$ cat src/rtl/cic_comb_seq.sv
// Time-multiplexed CIC comb section: one subtractor walks STAGES cascaded
// differentiators, one stage per clock, with per-channel per-stage delay lines.
//
// Handshake: a sample transfers on a rising edge where in_valid && in_ready.
// in_ready is high only while idle. A sample offered while busy is dropped and
// sets the sticky overrun flag. Samples whose channel index is out of range
// are ignored outright. out_valid is a single-cycle strobe; out_data/out_ch
// keep their value between strobes.
module cic_comb_seq #(
  parameter int WIDTH      = 24,
  parameter int STAGES     = 3,
  parameter int DIFF_DELAY = 1,
  parameter int CHANNELS   = 2,
  localparam int CH_W      = (CHANNELS > 1) ? $clog2(CHANNELS) : 1
) (
  input  logic             clk,
  input  logic             rst,
  input  logic             in_valid,
  output logic             in_ready,
  input  logic [CH_W-1:0]  in_ch,
  input  logic [WIDTH-1:0] in_data,
  output logic             out_valid,
  output logic [CH_W-1:0]  out_ch,
  output logic [WIDTH-1:0] out_data,
  input  logic             flush,
  output logic             overrun,
  input  logic             ovr_clr
);

  localparam int SW = (STAGES > 1) ? $clog2(STAGES) : 1;
  localparam logic [SW-1:0] S_LAST = SW'(STAGES - 1);

  localparam logic [0:0] ST_IDLE = 1'b0;
  localparam logic [0:0] ST_RUN  = 1'b1;

  logic [0:0]       state;
  logic [CH_W-1:0]  ch;
  logic [WIDTH-1:0] acc;
  logic [SW-1:0]    s;

  // Delay memory: [channel][stage][tap]; tap 0 is the most recent value.
  logic [WIDTH-1:0] dly [CHANNELS][STAGES][DIFF_DELAY];

  logic             ch_ok;
  logic [WIDTH-1:0] dly_tap;
  logic [WIDTH-1:0] y;
  logic             run_step;

  assign in_ready = (state == ST_IDLE);
  assign ch_ok    = (32'(in_ch) < CHANNELS);
  assign run_step = (state == ST_RUN) && !flush;

  // Select the oldest tap of the active (channel, stage) and form the difference.
  always_comb begin
    dly_tap = '0;
    for (int c = 0; c < CHANNELS; c++) begin
      for (int i = 0; i < STAGES; i++) begin
        if (ch == c[CH_W-1:0] && s == i[SW-1:0]) begin
          dly_tap = dly[c][i][DIFF_DELAY-1];
        end
      end
    end
    // Modulo 2^WIDTH wrap is intentional: the integrators upstream rely on it.
    y = acc - dly_tap;
  end

  // Delay memory update: shift the stage input into the active delay line.
  always_ff @(posedge clk or posedge rst) begin
    if (rst) begin
      for (int c = 0; c < CHANNELS; c++)
        for (int i = 0; i < STAGES; i++)
          for (int k = 0; k < DIFF_DELAY; k++)
            dly[c][i][k] <= '0;
    end else if (flush) begin
      for (int c = 0; c < CHANNELS; c++)
        for (int i = 0; i < STAGES; i++)
          for (int k = 0; k < DIFF_DELAY; k++)
            dly[c][i][k] <= '0;
    end else if (run_step) begin
      for (int c = 0; c < CHANNELS; c++) begin
        for (int i = 0; i < STAGES; i++) begin
          if (ch == c[CH_W-1:0] && s == i[SW-1:0]) begin
            for (int k = DIFF_DELAY - 1; k > 0; k--)
              dly[c][i][k] <= dly[c][i][k-1];
            dly[c][i][0] <= acc;
          end
        end
      end
    end
  end

  // Control FSM, stage sequencing, result register and overrun flag.
  always_ff @(posedge clk or posedge rst) begin
    if (rst) begin
      state     <= ST_IDLE;
      ch        <= '0;
      acc       <= '0;
      s         <= '0;
      out_valid <= 1'b0;
      out_ch    <= '0;
      out_data  <= '0;
      overrun   <= 1'b0;
    end else begin
      out_valid <= 1'b0;

      // A drop always wins over a simultaneous clear. This also covers a
      // sample offered in the same cycle a flush aborts a running sample.
      if (in_valid && !in_ready && ch_ok) begin
        overrun <= 1'b1;
      end else if (ovr_clr) begin
        overrun <= 1'b0;
      end

      if (flush) begin
        state <= ST_IDLE;
        s     <= '0;
      end else if (state == ST_IDLE) begin
        if (in_valid && ch_ok) begin
          ch    <= in_ch;
          acc   <= in_data;
          s     <= '0;
          state <= ST_RUN;
        end
      end else begin
        acc <= y;
        if (s == S_LAST) begin
          out_data  <= y;
          out_ch    <= ch;
          out_valid <= 1'b1;
          state     <= ST_IDLE;
          s         <= '0;
        end else begin
          s <= s + 1'b1;
        end
      end
    end
  end

endmodule

$ cat config.mk
export PLATFORM = ihp-sg13g2
export DESIGN_NAME = cic_comb_seq
export DESIGN_NICKNAME = d
export VERILOG_FILES = /design/src/rtl/cic_comb_seq.sv
export SDC_FILE = /design/constraint.sdc
export NUM_CORES = 1
export LEC_CHECK = 0
export BUFFER_PORTS_ARGS = -buffer_cell sg13g2_buf_2
export CAP_MARGIN = 25
export CORE_MARGIN = 20
export CORE_UTILIZATION = 55
export CTS_BUF_LIST = sg13g2_buf_4
export DETAILED_ROUTE_END_ITERATION = 6
export PLACE_DENSITY = 0.75
export SYNTH_ARGS = -nofsm -noshare
export SYNTH_HDL_FRONTEND = slang
export SYNTH_SLANG_ARGS = --single-unit
$ cat constraint.sdc
create_clock -name clk -period 10.55 [get_ports clk]
set_input_delay 2.11 -clock clk [delete_from_list [all_inputs] [get_ports clk]]
set_output_delay 2.11 -clock clk [all_outputs]
set_load 0.01 [all_outputs]
==> metrics <==
Area Growth Syn to Fin=5.850%; status=complete, but fails checks; hold buffers post-CTS=0; core area=33970 um^2; Tap Cells=0; first-pass iteration count of the detailed router=5; Final min period=3.592 ns; CP Launch Type=flop; hold crit path type=flop to flop; Setup WS post-layout=6.958 ns; CTS H-tree depth=5; min-delay src=out_data[16]; area leader, netlist=dfrbpq_1; Power Internal=~1.7 mW; Metal3 wire len=18.62 mm; TritonCTS clock tree=done; Crit path required time=10.85 ns; DPL Wire Length=29.76 mm; violated checks=fanout limit; reg2reg path depth=17; post-place setup slack=roughly 6.8 ns; # setup viols final=0; Setup Skew=0.01386 ns; CP arrival=between 3 and 4 ns; fin crit share=34.05%; Slew @ Worst Pin=0.5380 ns; largest cells by area after synthesis=dfrbpq_1 50%, nand2_1 10%, o21ai_1 7.0%; largest net degree at the start of global routing=17; Synth Net Count=about 1200; Global Route Usage Sum=~9.8%; RSZ-0062 raised after global routing=no; most common cell after layout, fill and taps aside=nand2_1; Avg Vias per Cell=roughly 6.7; Clock Sinks=199; #FFs+latches synth=199; # diodes=0; Inserted Clock Buffers=49; FF-to-FF Start=ch; Die Y-Extent=approximately 230 um; drc violations=0; vias in the first global route=8833; Synth Warn #=1; global-route wire length before repair=58.95 mm; Max Cap Viol=0; Iter 0 DRT Violations=between 500 and 600; IO Count=58; combinational power share=26.0%; clock buffer depth=3; routed len/inst=28.81 um; layout cell share with drive strength beyond 1=under 10%; Reg clk slew, reported paths=around 0.050 ns; Clock Latency Late Sink=0.41 ns; Mapped Area=approximately 19000 um^2; RR Endpoint=out_data[22]; synth unique cells=35; Slew Viols, Final=0; Cell Rows=48; input/output buffers=57; clock network fraction of total power=15.4%; max frequency=278.4 MHz; # placed instances=approximately 1300; die width=227.4 um; Worst setup EP type=flop; max-fanout violation count=1; switching share of total power=27.45%; top cell type's share of synthesized area=50.46%; post-CTS setup buffers=0; Root Driver=buf_4; PwrDens=111.8 nW/um^2; worst vdd ir=4.805 mV; sequential area share after synthesis=50.46%; via count=8753; final WL=37.91 mm; Net Switching=627.5 uW; worst-path fanout max=8; Tot Pwr=2.286 mW; post-route insts no fill=1316; final hold violation count=0; Metal4 wire len=1.440 mm; Nets=1341; Metal2 Wirelength=17.84 mm; Seq pwr share=58.6%; hold path depth=2; Initial Util=56.89%; mean post-synth cell area=16.36 um^2; placer congestion estimate=0.4730; post-synthesis instance total=1181; Max-Slew Margin vs Limit=78.54%; Final Util=60.21%; most frequent cells in the layout=278 x nand2_1, 199 x dfrbpq_1, 149 x o21ai_1, 124 x buf_1, 87 x a21oi_1; hold endpoint=out_data[16]; Leak=948.8 nW; initial antenna violation count=0; remaining antenna violation count=0; Reg2Reg Setup Slack=6.96 ns; post-CTS resize count=0; setup tns final=0 ns; Setup CP Type=flop to flop; Die Area=51720 um^2; Overflow after GRT=0
-- cell type report --
class,count,area [um^2]
clock buffers,49,711.2
clock inverters,7,38.10
fillers,1740,13510
inverters,35,192.3
multi-input cells,845,8344
flip-flops and latches,199,9749
repair buffers,181,1417
-- cells in the mapped netlist --
cell	n
nor3_1	17
inv_2	1
and2_1	15
o21ai_1	149
mux4_1	2
xor2_1	11
nand3_1	17
buf_4	5
a22oi_1	43
nor4_1	1
a21oi_2	1
nor2b_2	3
a221oi_1	18
a21o_1	18
and4_1	2
nor2_1	37
nand4_1	5
buf_1	86
buf_8	4
or3_1	2
or2_1	7
nand2_1	278
inv_1	34
buf_16	5
nor2b_1	16
a21oi_1	87
and3_1	3
xnor2_1	32
buf_2	2
nor4_2	2
nor3_2	2
nand2b_1	7
dfrbpq_1	199
mux2_1	68
nor2_2	2
-- how the worst max path moves through the flow --
stage	startpoint	endpoint
6_report	ch	out_data[22]
5_1_grt	ch	acc[15]
4_1_cts	ch	acc[21]
3_5_place_dp	rst	acc[7]
3_3_place_gp	rst	acc[6]
2_1_floorplan	rst	acc[0]
-- power by group through the flow --
stage,logic [mW],clock network (mW),registers [mW]
after floorplan,0.490,0,1.30
after global placement,0.573,0,1.35
after detailed placement,0.589,0,1.35
after CTS,0.592,0.349,1.34
after global routing,0.659,0.382,1.35
final,0.595,0.352,1.34
-- worst max-delay path: stages, from the launching register on --
cell and delay [ns]:
dfrbpq_1 0.29, buf_1 0.26, buf_1 0.24, buf_1 0.27
mux2_1 0.23, a22oi_1 0.18, a21oi_1 0.14, a21o_1 0.14
a221oi_1 0.30, o21ai_1 0.26, nor3_2 0.17, o21ai_1 0.18
a221oi_1 0.21, o21ai_1 0.15, a21oi_1 0.13, a21oi_2 0.05
xnor2_1 0.14, mux2_1 0.13
-- per-layer routing --
layer,share of wire (%),global-route usage [%]
Metal2,47,22.86
Metal3,49,16.78
Metal4,3.8,0.07671
Metal5,0.040,0
-- metrics by stage --
stage | instance area (um^2) | hold WS (ns)
after floorplan | 19320 | 0.2605
after global placement | 19700 | 0.2694
after detailed placement | 19700 | 0.2750
after CTS | 20450 | 0.2870
after global routing | 20450 | 0.2962
final | 20450 | 0.2848
-- sequential cells by signal (all words and copies together), names as in the netlist --
register	cells
overrun	1
dly	144
state	1
out_valid	1
out_ch	1
acc	24
s	2
ch	1
out_data	24
-- kinds of logic after synthesis --
| group | share of synthesized area [%] |
|---|---|
| DFF | 50.46 |
| buffers and inverters | 6.358 |
| muxes | 6.781 |
| xor gates and xnor gates | 3.231 |
| AOI/OAI and AO/OA | 16.11 |
| and+or+nand+nor | 17.06 |
(Power assumes the default switching activity.)
